--- src/rtl/reduce_exec_pkg.sv ---
// Shared types for the packet reduction engine: op codes, FSM states and
// the identity value each op starts its accumulation from.
package reduce_exec_pkg;

  typedef enum logic [1:0] {
    OP_XOR = 2'b00,
    OP_ADD = 2'b01,
    OP_AND = 2'b10,
    OP_OR  = 2'b11
  } op_e;

  typedef enum logic [1:0] {
    S_IDLE = 2'd0,
    S_ACC  = 2'd1,
    S_PUSH = 2'd2
  } state_e;

  // The identity is either all-zeros or all-ones, so return the fill bit
  // and let the caller replicate it to the datapath width.
  function automatic logic op_identity(input op_e op);
    return (op == OP_AND);
  endfunction

endpackage

--- src/rtl/reduce_alu.sv ---
// One accumulate step: y = a <op> b, with ADD wrapping at the word width.
module reduce_alu
  import reduce_exec_pkg::*;
#(
  parameter int DWIDTH = 8
) (
  input  logic [1:0]        op,
  input  logic [DWIDTH-1:0] a,
  input  logic [DWIDTH-1:0] b,
  output logic [DWIDTH-1:0] y
);

  always_comb begin
    y = a ^ b;
    case (op_e'(op))
      OP_XOR:  y = a ^ b;
      OP_ADD:  y = a + b;
      OP_AND:  y = a & b;
      OP_OR:   y = a | b;
      default: y = a ^ b;
    endcase
  end

endmodule

--- src/rtl/reduce_exec.sv ---
// Packet reducer: reads a header (length + op) and N data words from a
// FWFT input FIFO and pushes one reduced word per packet to an output FIFO.
module reduce_exec
  import reduce_exec_pkg::*;
#(
  parameter int DWIDTH = 8,
  parameter int CNTW   = 6
) (
  input  logic              clk,
  input  logic              rst_n,
  input  logic              ififo_rdy,
  input  logic [DWIDTH-1:0] idata,
  output logic              ififo_pop,
  input  logic              ofifo_not_full,
  output logic              ofifo_push,
  output logic [DWIDTH-1:0] odata,
  output logic              exec_idle,
  output logic [15:0]       pkt_cnt
);

  // Handshakes: a word moves when pop (resp. push) is high at a rising edge;
  // pop implies ififo_rdy, push implies ofifo_not_full, both gated by rst_n.

  state_e            state, state_next;
  op_e               op_q, op_next;
  logic [CNTW-1:0]   cnt_q, cnt_next;
  logic [DWIDTH-1:0] acc_q, acc_next, alu_y;
  logic              hdr_take, data_take;
  logic [CNTW-1:0]   hdr_n;
  op_e               hdr_op;

  assign hdr_n  = idata[CNTW-1:0];
  assign hdr_op = op_e'(idata[CNTW+1:CNTW]);

  if (DWIDTH > CNTW + 2) begin : g_hdr_pad
    logic unused_hdr_bits;
    assign unused_hdr_bits = ^idata[DWIDTH-1:CNTW+2];
  end

  reduce_alu #(.DWIDTH(DWIDTH)) u_alu (
    .op (op_q),
    .a  (acc_q),
    .b  (idata),
    .y  (alu_y)
  );

  always_ff @(posedge clk) begin
    if (!rst_n) begin
      state     <= S_IDLE;
      op_q      <= OP_XOR;
      cnt_q     <= '0;
      acc_q     <= '0;
      odata     <= '0;
      pkt_cnt   <= '0;
      exec_idle <= 1'b1;
    end else begin
      state     <= state_next;
      op_q      <= op_next;
      cnt_q     <= cnt_next;
      acc_q     <= acc_next;
      exec_idle <= (state_next == S_IDLE);
      // Capture the result as the FSM enters (or stays in) S_PUSH.
      if (state_next == S_PUSH) odata <= acc_next;
      if (ofifo_push) pkt_cnt <= pkt_cnt + 16'd1;
    end
  end

  always_comb begin
    state_next = state;
    op_next    = op_q;
    cnt_next   = cnt_q;
    acc_next   = acc_q;
    if (hdr_take) begin
      op_next    = hdr_op;
      cnt_next   = hdr_n;
      acc_next   = {DWIDTH{op_identity(hdr_op)}};
      state_next = (hdr_n == '0) ? S_PUSH : S_ACC;
    end else if (data_take) begin
      acc_next = alu_y;
      cnt_next = cnt_q - CNTW'(1);
      if (cnt_q == CNTW'(1)) state_next = S_PUSH;
    end else if (ofifo_push) begin
      state_next = S_IDLE;
    end
  end

  always_comb begin
    ififo_pop  = 1'b0;
    ofifo_push = 1'b0;
    if (rst_n) begin
      case (state)
        S_IDLE: ififo_pop = ififo_rdy;
        S_ACC:  ififo_pop = ififo_rdy;
        S_PUSH: begin
          ofifo_push = ofifo_not_full;
          ififo_pop  = ififo_rdy && ofifo_not_full;
        end
        default: ;
      endcase
    end
  end

  assign hdr_take  = ififo_pop && (state != S_ACC);
  assign data_take = ififo_pop && (state == S_ACC);

endmodule

--- config.mk ---
export PLATFORM = ihp-sg13g2
export DESIGN_NAME = reduce_exec
export DESIGN_NICKNAME = d
export VERILOG_FILES = /design/src/rtl/reduce_exec_pkg.sv /design/src/rtl/reduce_alu.sv /design/src/rtl/reduce_exec.sv
export SDC_FILE = /design/constraint.sdc
export NUM_CORES = 1
export LEC_CHECK = 0
export ABC_AREA = 1
export BUFFER_PORTS_ARGS = -buffer_cell sg13g2_buf_2
export CORE_ASPECT_RATIO = 1.2
export CORE_MARGIN = 20
export CORE_UTILIZATION = 45
export CTS_CLUSTER_SIZE = 6
export DETAILED_ROUTE_END_ITERATION = 10
export GPL_TIMING_DRIVEN = 0
export PLACE_DENSITY_LB_ADDON = 0.2
export SLEW_MARGIN = 15
export SYNTH_ARGS = -nofsm -noshare
export SYNTH_HDL_FRONTEND = slang
export SYNTH_SLANG_ARGS = --single-unit
export TNS_END_PERCENT = 10
--- constraint.sdc ---
create_clock -name clk -period 2.2 [get_ports clk]
set_input_delay 0 -clock clk [delete_from_list [all_inputs] [get_ports clk]]
set_output_delay 0 -clock clk [all_outputs]
set_load 0.03 [all_outputs]
==> results by group, run 1 <==
Place
  – DP HPWL: 6760 µm
  – DP Area: 0.00512 mm²
  – IO buf count: 38
  – Placed Cells: 398
  – GPL Wtd Cong: 0.509

Setup path
  – Reg2reg start: state[0]$_SDFF_PN0_
  – Worst path arrival time: 2.02 ns
  – CP Capture Type: flip-flop
  – Critical path's slowest cell: dfrbpq_1
  – Most used cell, CP: inv_1
  – Buf/Inv on CP: 6
  – CP Cell Sequence: inv_2 > nand3_1 > inv_1 > o21ai_1 > nor2_2 > nand3_1 > nor2_1 > inv_1 > a22oi_1 > inv_1 > nor2_2 > buf_8 > buf_1 > o21ai_1 > a21oi_1
  – Startpoint types: flip-flop
  – Crit-path max cell delay: 0.21 ns
  – Critical path class: flip-flop to flip-flop
  – Worst setup startpoint: state[0]$_SDFF_PN0_
  – Kind of cell adding the most delay to the critical path: simple AND/OR/NAND/NOR gates
  – Req. time, crit path: 2.30 ns
  – Crit-path max FO: 8

Clock tree
  – Clock transition at path regs: 0.05 ns
  – CTS Sinks: 43
  – Num CTS Buffers: 9
  – CTS tree: built
  – Clock root cell: buf_4
  – Clk buf depth: 2
  – Skew-Pair Late Insertion Delay: 0.23 ns
  – H-tree Lvls: 3

Synthesis
  – Synth area leaders: dfrbpq_1, nor2_1, inv_1
  – Leading area contributor after synthesis: dfrbpq_1
  – Post-Syn Area per Cell: 14.2 µm²
  – Synthesized flop and latch total: 43
  – Post-Synthesis Cells: 311
  – Post-synthesis sequential area ratio: 47.7%
  – Synth warnings: 1
  – Yosys cell types: 28
  – Cell Area, Synth: 0.00442 mm²
  – Synth top area share: 47.7%
  – Most common cell in the synthesized netlist: inv_1
  – Prevailing post-synth register cell: dfrbpq_1
  – Commonest cells post-synth: inv_1, nor2_1, dfrbpq_1

STA
  – RSZ-0062 raised after global routing: false
  – Slew @ Worst Pin: 0.343 ns
  – Final number of setup-violating endpoints: 0
  – Final min period: 1.92 ns
  – Max Slew Vio Count: 0
  – Setup TNS: 0 ns
  – FMAX: 521 MHz
  – Max-fanout violation count: 0
  – Clk_skew: 0.00549 ns
  – Final hold violations: 0
  – Slew headroom: 86.3%
  – Period utilisation layout: 87.2%

Global route
  – Initial antenna violation count: 0
  – Remaining Overflow, GRT: 0
  – First-pass GRT wire length: 13,300 µm
  – Gr usage total: 6.21%
  – Largest net degree at the start of global routing: 9
  – Number of global-route vias before repair: 2,227

Cells and area
  – Nets: 430
  – # diodes: 0
  – Design Area, Final: 0.00536 mm²
  – Share of layout cells above drive strength 1: 15.4%
  – Fillcell total: 566
  – Non-Filler Instances: 421
  – Layout area overhead: 21.4%

Die
  – Core Footprint: 0.00955 mm²
  – Tap Count: 0
  – Site row count: 28
  – Initial Util: 46.2%
  – Ports: 39
  – Die W: 130 µm
  – Die Area: 0.0194 mm²
  – Die Span Y: 149 µm

Power and ir drop
  – Pleak: 278 nW
  – Sequential power share: 69.7%
  – Peak supply drop: 6290 µV
  – Clock power frac: 21.8%
  – Total Power: 1.56 mW
  – Sw Ratio: 17.8%
  – Switching pwr: 278 µW
  – Internal power: 1.28 mW
  – Gate power share: 8.6%
  – Power Dens Cells: 291 mW/mm²

Routing
  – WL/cell: 19.9 µm
  – # DRC: 0
  – Final WL: 8400 µm
  – ANT nets after route: 0
  – First-pass iteration count of the detailed router: 4
  – DR vias/cell: 5.30
  – Drt initial violations: 106
  – Vias: 2,230

Outcome
  – Outcome: completed

Hold path
  – Worst Hold Class: primary input to flip-flop
  – Hold Path Origin: idata[0]

Flow run
  – MaxCap Viol Count: 0
final timing paths:
| check | to | slack [ns] | depth (start not counted) |
|---|---|---|---|
| hold reg to reg | pkt_cnt[3]$_SDFFE_PN0P_ | 0.32 | 2 |
| setup / recovery | odata[4]$_SDFFE_PN0P_ | 0.28 | 15 |
| setup reg to reg | odata[4]$_SDFFE_PN0P_ | 0.28 | 15 |
| hold / removal | cnt_q[0]$_SDFFE_PN0P_ | 0.02 | 3 |
cell families (layout without fill, tap and decap cells):
kind of cell / Yosys count / after routing / share of synthesized area (%)
buffers and inverters: 55 / 123 / 7.52
AO/OA/AOI/OAI: 64 / 64 / 14.2
XOR/XNOR: 8 / 8 / 2.63
other: 1 / 43 / 0.164
AND/OR/NAND/NOR: 140 / 140 / 27.7
flip-flops: 43 / 43 / 47.7
worst reg2reg max path, delay by kind of cell (launching register included):
kind | cells | stage delay [ns]
AND/OR/NAND/NOR | 5 | 0.71
buffers and inverters | 6 | 0.49
flip-flops | 1 | 0.21
AO/OA/AOI/OAI | 4 | 0.37
state kept, by name, indices dropped and copies added, names as in the netlist:
| register | cells |
|---|---|
| pkt_cnt | 16 |
| acc_q | 8 |
| odata | 8 |
| cnt_q | 6 |
| op_q | 2 |
| state | 2 |
| exec_idle | 1 |
what timing repair did:
| action | 4_1_cts | 5_1_grt |
|---|---|---|
| gates resized for setup | 0 | 0 |
| setup buffers | 0 | 7 |
| hold buffers | 1 | 1 |
| hold endpoints to repair | 1 | 1 |
| setup endpoints to repair | 0 | 6 |
power groups by stage:
stage / logic, mW / clock network, mW / registers (mW)
after floorplan: 0.0851 / 0 / 1.10
after global placement: 0.121 / 0 / 1.10
after detailed placement: 0.126 / 0 / 1.10
after CTS: 0.128 / 0.350 / 1.09
after global routing: 0.151 / 0.381 / 1.09
final: 0.134 / 0.340 / 1.09
cell type report:
cell class	instances	area [µm²]	share of cell area, %
Multi-Input combinational cell	212	1970	36.8
Inverter	47	258	4.81
Clock buffer	9	131	2.44
Clock inverter	5	27.2	0.508
Tie cell	43	312	5.82
Timing Repair Buffer	54	481	8.97
Sequential cell	43	2110	39.3
Buffer	8	74.4	1.39
cells in the final DEF (no fill, tap or decap), types with 5 or more instances in the layout:
cell type,n
a21oi_1,27
a22oi_1,10
buf_1,20
buf_2,39
buf_4,9
dfrbpq_1,43
inv_1,51
nand2_1,29
nand3_1,19
nand3b_1,5
nor2_1,44
nor2b_1,5
nor3_1,14
nor3_2,5
o21ai_1,21
tiehi,43
xor2_1,6
per-stage QoR:
| stage | setup WS, ns | hold slack, ns | util [%] |
|---|---|---|---|
| 6_report | 0.281 | 0.0235 | 56.1 |
| 4_1_cts | 0.112 | 0.00259 | 55.4 |
| 2_1_floorplan | 0.554 | 0.132 | - |
| 5_1_grt | 0.0505 | 0.00873 | 56.1 |
| 3_3_place_gp | 0.304 | 0.225 | 53.0 |
| 3_5_place_dp | 0.139 | 0.227 | 53.6 |
layer usage:
| metal | vias up | routed length (µm) | global-route usage [%] |
|---|---|---|---|
| Metal4 | 0 | 292 | 0 |
| Metal1 | 1241 | - | - |
| Metal3 | 41 | 3420 | 8.51 |
| Metal2 | 948 | 4680 | 17.7 |
| Metal5 | - | 0 | 0 |
Power figures use the tool's default switching activity.
==> run 2, diff against run 1 <==
Clock period 2.2 ns to 2.21 ns, I/O delays scaled along.
==> run 2 against run 1 <==
  * Die area stayed put
  * Setup slack worse by 0.069 ns
  * Utilization is 0.47 points lower
  * First-iteration DRC count is 15% higher
  * Sequential power hardly changed
  * Final cell count is 1.4% lower
  * Combinational power is 3% lower
  * Clock-buffer cell count stayed put
  * Cell area is 0.85% lower
  * Global-route usage stayed put
  * Sequential share of layout area is 0.34 points higher
  * Flip-flop and latch count stayed put
  * Highest routed layer is now Metal5
==> results by group, run 2 (synthesis gave the netlist of run 1 again) <==
Outcome
  – Outcome: completed (unchanged)

STA
  – Max Slew Vio Count: 0 (unchanged)
  – Final hold violations: 0 (unchanged)
  – Max-fanout violation count: 0 (unchanged)
  – Slew headroom: 86.2% (was 86.3%)
  – Slew @ Worst Pin: 0.345 ns (was 0.343 ns)
  – Setup TNS: 0 ns (unchanged)
  – RSZ-0062 raised after global routing: false (unchanged)
  – Final WS setup: 0.212 ns (was 0.281 ns)
  – FMAX: 500 MHz (was 521 MHz)
  – Period utilisation layout: 90.4% (was 87.2%)
  – Final number of setup-violating endpoints: 0 (unchanged)
  – Clk_skew: 0.00549 ns (about the same)
  – Final min period: 2.00 ns (was 1.92 ns)

Die
  – Die Span Y: 149 µm (unchanged)
  – Tap Count: 0 (unchanged)
  – Ports: 39 (unchanged)
  – Initial Util: 46.2% (unchanged)
  – Core Footprint: 0.00955 mm² (unchanged)
  – Die Area: 0.0194 mm² (unchanged)
  – Die W: 130 µm (unchanged)
  – Site row count: 28 (unchanged)

Clock tree
  – Num CTS Buffers: 9 (unchanged)
  – CTS tree: built (unchanged)
  – Clock root cell: buf_4 (unchanged)
  – CTS Sinks: 43 (unchanged)
  – Clk buf depth: 2 (unchanged)
  – Skew-Pair Late Insertion Delay: 0.23 ns (about the same)
  – H-tree Lvls: 3 (unchanged)
  – Clock transition at path regs: 0.05 ns (about the same)
  – PostCTS Resize Cnt: 0 (unchanged)

Setup path
  – Critical path class: flip-flop to flip-flop (unchanged)
  – Worst setup startpoint: state[0]$_SDFF_PN0_ (unchanged)
  – Crit-path max cell delay: 0.21 ns (about the same)
  – Crit-path max FO: 8 (unchanged)
  – Req. time, crit path: 2.31 ns (was 2.30 ns)
  – CP Cell Sequence: inv_2 > nand3_1 > inv_1 > o21ai_1 > nor2_2 > inv_1 > a21oi_2 > a21oi_1 > o21ai_1 > inv_1 > nor2_2 > buf_8 > buf_1 > o21ai_1 > a21oi_1 (was inv_2 > nand3_1 > inv_1 > o21ai_1 > nor2_2 > nand3_1 > nor2_1 > inv_1 > a22oi_1 > inv_1 > nor2_2 > buf_8 > buf_1 > o21ai_1 > a21oi_1)
  – Critical path's slowest cell: dfrbpq_1 (unchanged)
  – CP Capture Type: flip-flop (unchanged)
  – Startpoint types: flip-flop (unchanged)
  – Worst path arrival time: 2.10 ns (was 2.02 ns)
  – Buf/Inv on CP: 6 (unchanged)
  – Reg2reg start: state[0]$_SDFF_PN0_ (unchanged)
  – Kind of cell adding the most delay to the critical path: compound AO/OA/AOI/OAI gates (was simple AND/OR/NAND/NOR gates)

Power and ir drop
  – Power Dens Cells: 292 mW/mm² (was 291 mW/mm²)
  – Peak supply drop: 6230 µV (was 6290 µV)
  – Pleak: 280 nW (was 278 nW)

Place
  – IO buf count: 38 (unchanged)
  – GPL Wtd Cong: 0.509 (unchanged)
  – DP HPWL: 6760 µm (unchanged)
  – Worst slack at placement: 0.149 ns (was 0.139 ns)
  – Placed Cells: 398 (unchanged)

Cells and area
  – Top reg by flops: pkt_cnt (unchanged)
  – Max FFs per register: 16 (unchanged)
  – Commonest non-fill, non-tap cells in the layout: inv_1, nor2_1, dfrbpq_1, tiehi, buf_2 (unchanged)
  – Top flop regs: pkt_cnt (16), acc_q (8), odata (8) (unchanged)
  – Layout area overhead: 20.3% (was 21.4%)
  – Most common cell after layout, fill and taps aside: inv_1 (unchanged)
  – Nets: 424 (was 430)
  – Share of layout cells above drive strength 1: 15.4% (about the same)
  – # diodes: 0 (unchanged)
  – Non-Filler Instances: 415 (was 421)

Global route
  – First-pass GRT wire length: 13,300 µm (unchanged)
  – Largest net degree at the start of global routing: 9 (unchanged)
  – Gr usage total: 6.21% (unchanged)
  – Remaining Overflow, GRT: 0 (unchanged)
  – Number of global-route vias before repair: 2,227 (unchanged)
  – Initial antenna violation count: 0 (unchanged)

Routing
  – First-pass iteration count of the detailed router: 4 (unchanged)
  – DR vias/cell: 5.31 (was 5.30)
  – # DRC: 0 (unchanged)
  – Vias: 2,202 (was 2,230)
  – WL/cell: 20.1 µm (was 19.9 µm)
  – Drt initial violations: 122 (was 106)
  – Final WL: 8360 µm (was 8400 µm)
  – ANT nets after route: 0 (unchanged)

Hold path
  – Hold Path Origin: idata[0] (unchanged)
  – Worst Hold Class: primary input to flip-flop (unchanged)

Flow run
  – MaxCap Viol Count: 0 (unchanged)
## run 2: worst register-to-register path, stage delays in order, from the launching register on
cell	delay (ns)
dfrbpq_1	0.21
inv_2	0.03
nand3_1	0.18
inv_1	0.08
o21ai_1	0.10
nor2_2	0.14
inv_1	0.12
a21oi_2	0.18
a21oi_1	0.11
o21ai_1	0.05
inv_1	0.07
nor2_2	0.16
buf_8	0.12
buf_1	0.15
o21ai_1	0.09
a21oi_1	0.08
## run 2: cell type report
| type | instances | area, µm² |
|---|---|---|
| fill | 572 | 4240 |
| sequential | 43 | 2110 |
| multi-input combinational | 212 | 1970 |
| timing repair buffer | 48 | 435 |
| tie | 43 | 312 |
| inverter | 47 | 258 |
| clock buffer | 9 | 131 |
| buffer | 8 | 74.4 |
| clock inverter | 5 | 27.2 |
## run 2: per-stage QoR
step | instance area [µm²] | total power [mW] | hold slack, ns | utilization, %
after detailed placement | 5120 | 1.22 | 0.227 | 53.6
final | 5310 | 1.55 | 0.0254 | 55.6
after CTS | 5290 | 1.56 | 0.00259 | 55.4
after global routing | 5310 | 1.61 | 0.00974 | 55.6
after floorplan | 4720 | 1.18 | 0.132 | -
after global placement | 5070 | 1.22 | 0.225 | 53.0
## run 2: final timing paths
check	end	slack (ns)	cells after the start
setup / recovery	odata[4]$_SDFFE_PN0P_	0.21	15
hold / removal	cnt_q[0]$_SDFFE_PN0P_	0.03	3
setup reg to reg	odata[4]$_SDFFE_PN0P_	0.21	15
hold reg to reg	pkt_cnt[3]$_SDFFE_PN0P_	0.32	2
## run 2: where the power goes
part	internal (mW)	total [mW]	switching, mW
combinational	0.0447	0.130	0.0852
clock	0.157	0.337	0.180
sequential	1.07	1.08	0.00932
total	1.27	1.55	0.275
## run 2: routing by layer
metal	global-route usage [%]	vias up	part of all wire, %	wire (µm)
Metal2	17.7	934	55	4620
Metal1	-	1228	-	-
Metal5	0	-	0.13	11
Metal4	0	2	3.9	330
Metal3	8.51	38	41	3400
## run 2: what timing repair did
item | 4_1_cts | 5_1_grt
hold buffers | 1 | 1
endpoints found under the hold margin | 1 | 1
endpoints found under the setup margin | 0 | 6
setup buffers | 0 | 1
==> run 3, diff against run 2 <==
Settings changed: ABC_AREA 1 to default.
==> run 3 against run 2 <==
  * Highest routed layer is now Metal4
  * Hold slack improved by 0.032 ns
  * Via count increased by 15%
  * Flip-flop and latch count unchanged
  * Clock-buffer cell count unchanged
  * Critical endpoint is now pkt_cnt[15]$_SDFFE_PN0P_
  * Combinational power increased by 23%
  * Maximum frequency increased by 4.5%
  * Clock power increased by 3%
  * Power increased by 2.6%
  * Critical path type unchanged
  * Wire length increased by 20%
  * Area after synthesis increased by 10%
==> results by group, run 3 <==
STA
  – Slew @ Worst Pin: 0.392 ns (was 0.345 ns)
  – Slew headroom: 84.4% (was 86.2%)
  – Period utilisation layout: 86.5% (was 90.4%)
  – Max-fanout violation count: 0 (unchanged)
  – Clk_skew: 0.00887 ns (was 0.00549 ns)
  – Final hold violations: 0 (unchanged)
  – Setup TNS: 0 ns (unchanged)
  – Final number of setup-violating endpoints: 0 (unchanged)
  – FMAX: 523 MHz (was 500 MHz)
  – RSZ-0062 raised after global routing: false (unchanged)
  – Final min period: 1.91 ns (was 2.00 ns)
  – Min Hold Slack: 0.0577 ns (was 0.0254 ns)
  – Max Slew Vio Count: 0 (unchanged)
  – Final WS setup: 0.298 ns (was 0.212 ns)

Synthesis
  – Synthesized-area fraction occupied by and/or/nand/nor cells: 26.8% (was 27.7%)
  – XOR/XNOR share of the synthesized area: 8.65% (was 2.63%)
  – Synth area leaders: dfrbpq_1, nor2_1, xnor2_1 (was dfrbpq_1, nor2_1, inv_1)
  – Synth top area share: 43.3% (was 47.7%)
  – Multiplexer area fraction after synthesis: 0.373% (was 0%)
  – Most common cell in the synthesized netlist: nor2_1 (was inv_1)
  – Synthesized flop and latch total: 43 (unchanged)
  – Post-synthesis sequential area ratio: 43.3% (was 47.7%)
  – Yosys cell types: 29 (was 28)
  – Cell Area, Synth: 0.00487 mm² (was 0.00442 mm²)
  – Leading area contributor after synthesis: dfrbpq_1 (unchanged)
  – Largest family of logic cells by synthesized area: simple AND/OR/NAND/NOR gates (unchanged)
  – Prevailing post-synth register cell: dfrbpq_1 (unchanged)
  – Commonest cells post-synth: nor2_1, dfrbpq_1, a21oi_1, nand2_1, o21ai_1 (was inv_1, nor2_1, dfrbpq_1)
  – Synth warnings: 1 (unchanged)
  – Compound-Gate Fraction of Synth Area: 16.8% (was 14.2%)
  – Post-Synthesis Cells: 330 (was 311)
  – Post-Syn Area per Cell: 14.7 µm² (was 14.2 µm²)

Cells and area
  – # diodes: 0 (unchanged)
  – Share of layout cells above drive strength 1: 11.8% (was 15.4%)
  – Commonest non-fill, non-tap cells in the layout: nor2_1, dfrbpq_1, tiehi (was inv_1, nor2_1, dfrbpq_1, tiehi, buf_2)
  – Max FFs per register: 16 (unchanged)
  – Fillcell total: 620 (was 572)
  – Top flop regs: pkt_cnt (16), acc_q (8), odata (8) (unchanged)
  – Non-Filler Instances: 439 (was 415)
  – Nets: 448 (was 424)
  – Top reg by flops: pkt_cnt (unchanged)
  – Layout area overhead: 19.1% (was 20.3%)
  – Most common cell after layout, fill and taps aside: nor2_1 (was inv_1)
  – Design Area, Final: 0.00580 mm² (was 0.00531 mm²)
  – Core Util, Final: 55.9% (was 55.6%)

Die
  – Die W: 135 µm (was 130 µm)
  – Initial Util: 46.9% (was 46.2%)
  – Tap Count: 0 (unchanged)
  – Ports: 39 (unchanged)
  – Die Span Y: 154 µm (was 149 µm)
  – Site row count: 29 (was 28)
  – Core Footprint: 0.0104 mm² (was 0.00955 mm²)
  – Die Area: 0.0208 mm² (was 0.0194 mm²)

Clock tree
  – Clk buf depth: 2 (unchanged)
  – Skew-Pair Late Insertion Delay: 0.24 ns (was 0.23 ns)
  – CTS tree: built (unchanged)
  – CTS Sinks: 43 (unchanged)
  – Num CTS Buffers: 9 (unchanged)
  – PostCTS Resize Cnt: 0 (unchanged)
  – H-tree Lvls: 3 (unchanged)
  – Clock root cell: buf_4 (unchanged)
  – Clock transition at path regs: 0.04 ns (was 0.05 ns)

Routing
  – Metal3 WL: 4160 µm (was 3400 µm)
  – # DRC: 0 (unchanged)
  – DR vias/cell: 5.77 (was 5.31)
  – First-pass iteration count of the detailed router: 4 (unchanged)
  – Wire length on Metal4: 296 µm (was 330 µm)
  – Drt initial violations: 167 (was 122)
  – Final WL: 10,000 µm (was 8360 µm)
  – ANT nets after route: 0 (unchanged)
  – WL/cell: 22.8 µm (was 20.1 µm)
  – Vias: 2,531 (was 2,202)
  – Wl on Metal2: 5560 µm (was 4620 µm)

Setup path
  – Kind of cell adding the most delay to the critical path: simple AND/OR/NAND/NOR gates (was compound AO/OA/AOI/OAI gates)
  – Reg2reg start: state[1]$_SDFF_PN0_ (was state[0]$_SDFF_PN0_)
  – Most used cell, CP: nor4_2
  – CP Capture Type: flip-flop (unchanged)
  – Critical path class: flip-flop to flip-flop (unchanged)
  – Crit path depth: 8 (was 15)
  – Crit-path max FO: 8 (unchanged)
  – Worst r2r dst: pkt_cnt[15]$_SDFFE_PN0P_ (was odata[4]$_SDFFE_PN0P_)
  – CP Cell Sequence: buf_1 > nand3b_1 > nor4_2 > nand4_1 > nor4_2 > nand3_1 > xor2_1 > nor2_1 (was inv_2 > nand3_1 > inv_1 > o21ai_1 > nor2_2 > inv_1 > a21oi_2 > a21oi_1 > o21ai_1 > inv_1 > nor2_2 > buf_8 > buf_1 > o21ai_1 > a21oi_1)
  – Crit-path max cell delay: 0.35 ns (was 0.21 ns)
  – Worst setup startpoint: state[1]$_SDFF_PN0_ (was state[0]$_SDFF_PN0_)
  – Req. time, crit path: 2.32 ns (was 2.31 ns)
  – Critical path's slowest cell: nand4_1 (was dfrbpq_1)
  – Worst R2R Path Depth: 8 (was 15)
  – End of the critical path: pkt_cnt[15]$_SDFFE_PN0P_ (was odata[4]$_SDFFE_PN0P_)
  – Startpoint types: flip-flop (unchanged)
  – Worst reg2reg setup slack: 0.30 ns (was 0.21 ns)
  – Buf/Inv on CP: 1 (was 6)
  – Worst path arrival time: 2.02 ns (was 2.10 ns)

Global route
  – Remaining Overflow, GRT: 0 (unchanged)
  – Initial antenna violation count: 0 (unchanged)
  – Largest net degree at the start of global routing: 9 (unchanged)
  – First-pass GRT wire length: 15,500 µm (was 13,300 µm)
  – Gr usage total: 6.79% (was 6.21%)
  – Number of global-route vias before repair: 2,537 (was 2,227)

Place
  – Placed Cells: 423 (was 398)
  – IO buf count: 36 (was 38)
  – Worst slack at placement: 0.293 ns (was 0.149 ns)
  – DP HPWL: 7910 µm (was 6760 µm)
  – GPL Wtd Cong: 0.498 (was 0.509)
  – DP Area: 0.00561 mm² (was 0.00512 mm²)

Power and ir drop
  – Total Power: 1.59 mW (was 1.55 mW)
  – Peak supply drop: 2700 µV (was 6230 µV)
  – Power Dens Cells: 274 mW/mm² (was 292 mW/mm²)
  – Pleak: 302 nW (was 280 nW)

Hold path
  – Worst Hold Class: primary input to flip-flop (unchanged)

Flow run
  – MaxCap Viol Count: 0 (unchanged)

Outcome
  – Outcome: completed (unchanged)
-- run 3: worst min-delay path by stage --
stage / startpoint / end / slack, ns / depth (start not counted)
5_1_grt: idata[3] / cnt_q[3]$_SDFFE_PN0P_ / 0.07 / 3
2_1_floorplan: idata[7] / op_q[1]$_SDFFE_PN0P_ / 0.1 / 2
3_3_place_gp: idata[7] / op_q[1]$_SDFFE_PN0P_ / 0.21 / 3
3_5_place_dp: idata[7] / op_q[1]$_SDFFE_PN0P_ / 0.21 / 3
6_report: idata[2] / cnt_q[2]$_SDFFE_PN0P_ / 0.06 / 3
4_1_cts: idata[2] / cnt_q[2]$_SDFFE_PN0P_ / 0.05 / 3
-- run 3: repair_timing --
action,CTS,global route
setup buffers,0,0
hold buffers,2,0
hold endpoints to repair,1,0
-- run 3: logic make-up after synthesis --
| logic type | Yosys count |
|---|---|
| simple gates | 150 |
| compound gates | 80 |
| flops | 43 |
| xor+xnor | 29 |
| buf+inv | 26 |
| mux | 1 |
| other cells | 1 |
-- run 3: layout make-up --
| class | count | area [µm²] | area share [%] |
|---|---|---|---|
| clock buffer | 9 | 131 | 2.25 |
| inverter | 12 | 65.3 | 1.13 |
| tie | 43 | 312 | 5.38 |
| sequential | 43 | 2110 | 36.3 |
| multi-input combinational | 260 | 2570 | 44.3 |
| buffer | 14 | 122 | 2.10 |
| clock inverter | 5 | 27.2 | 0.469 |
| timing repair buffer | 53 | 468 | 8.08 |
-- run 3: worst register-to-register path, delay by kind of cell (launching register included) --
kind	cells	stage delay, ns
XOR/XNOR	1	0.12
flip-flops	1	0.19
AND/OR/NAND/NOR	6	1.32
buffers and inverters	1	0.16
-- run 3: report_power, final --
| group | switching, mW | internal (mW) |
|---|---|---|
| clock network | 0.190 | 0.157 |
| logic | 0.101 | 0.0586 |
| registers | 0.0115 | 1.07 |
| total | 0.303 | 1.29 |
-- run 3: metal layers --
layer   share of wire [%]  GRT usage (%)  up-vias
Metal1                  -              -     1340
Metal2                 55           18.2     1139
Metal3                 42           9.86       52
Metal4                3.0              0        0
Metal5                  0              0        -
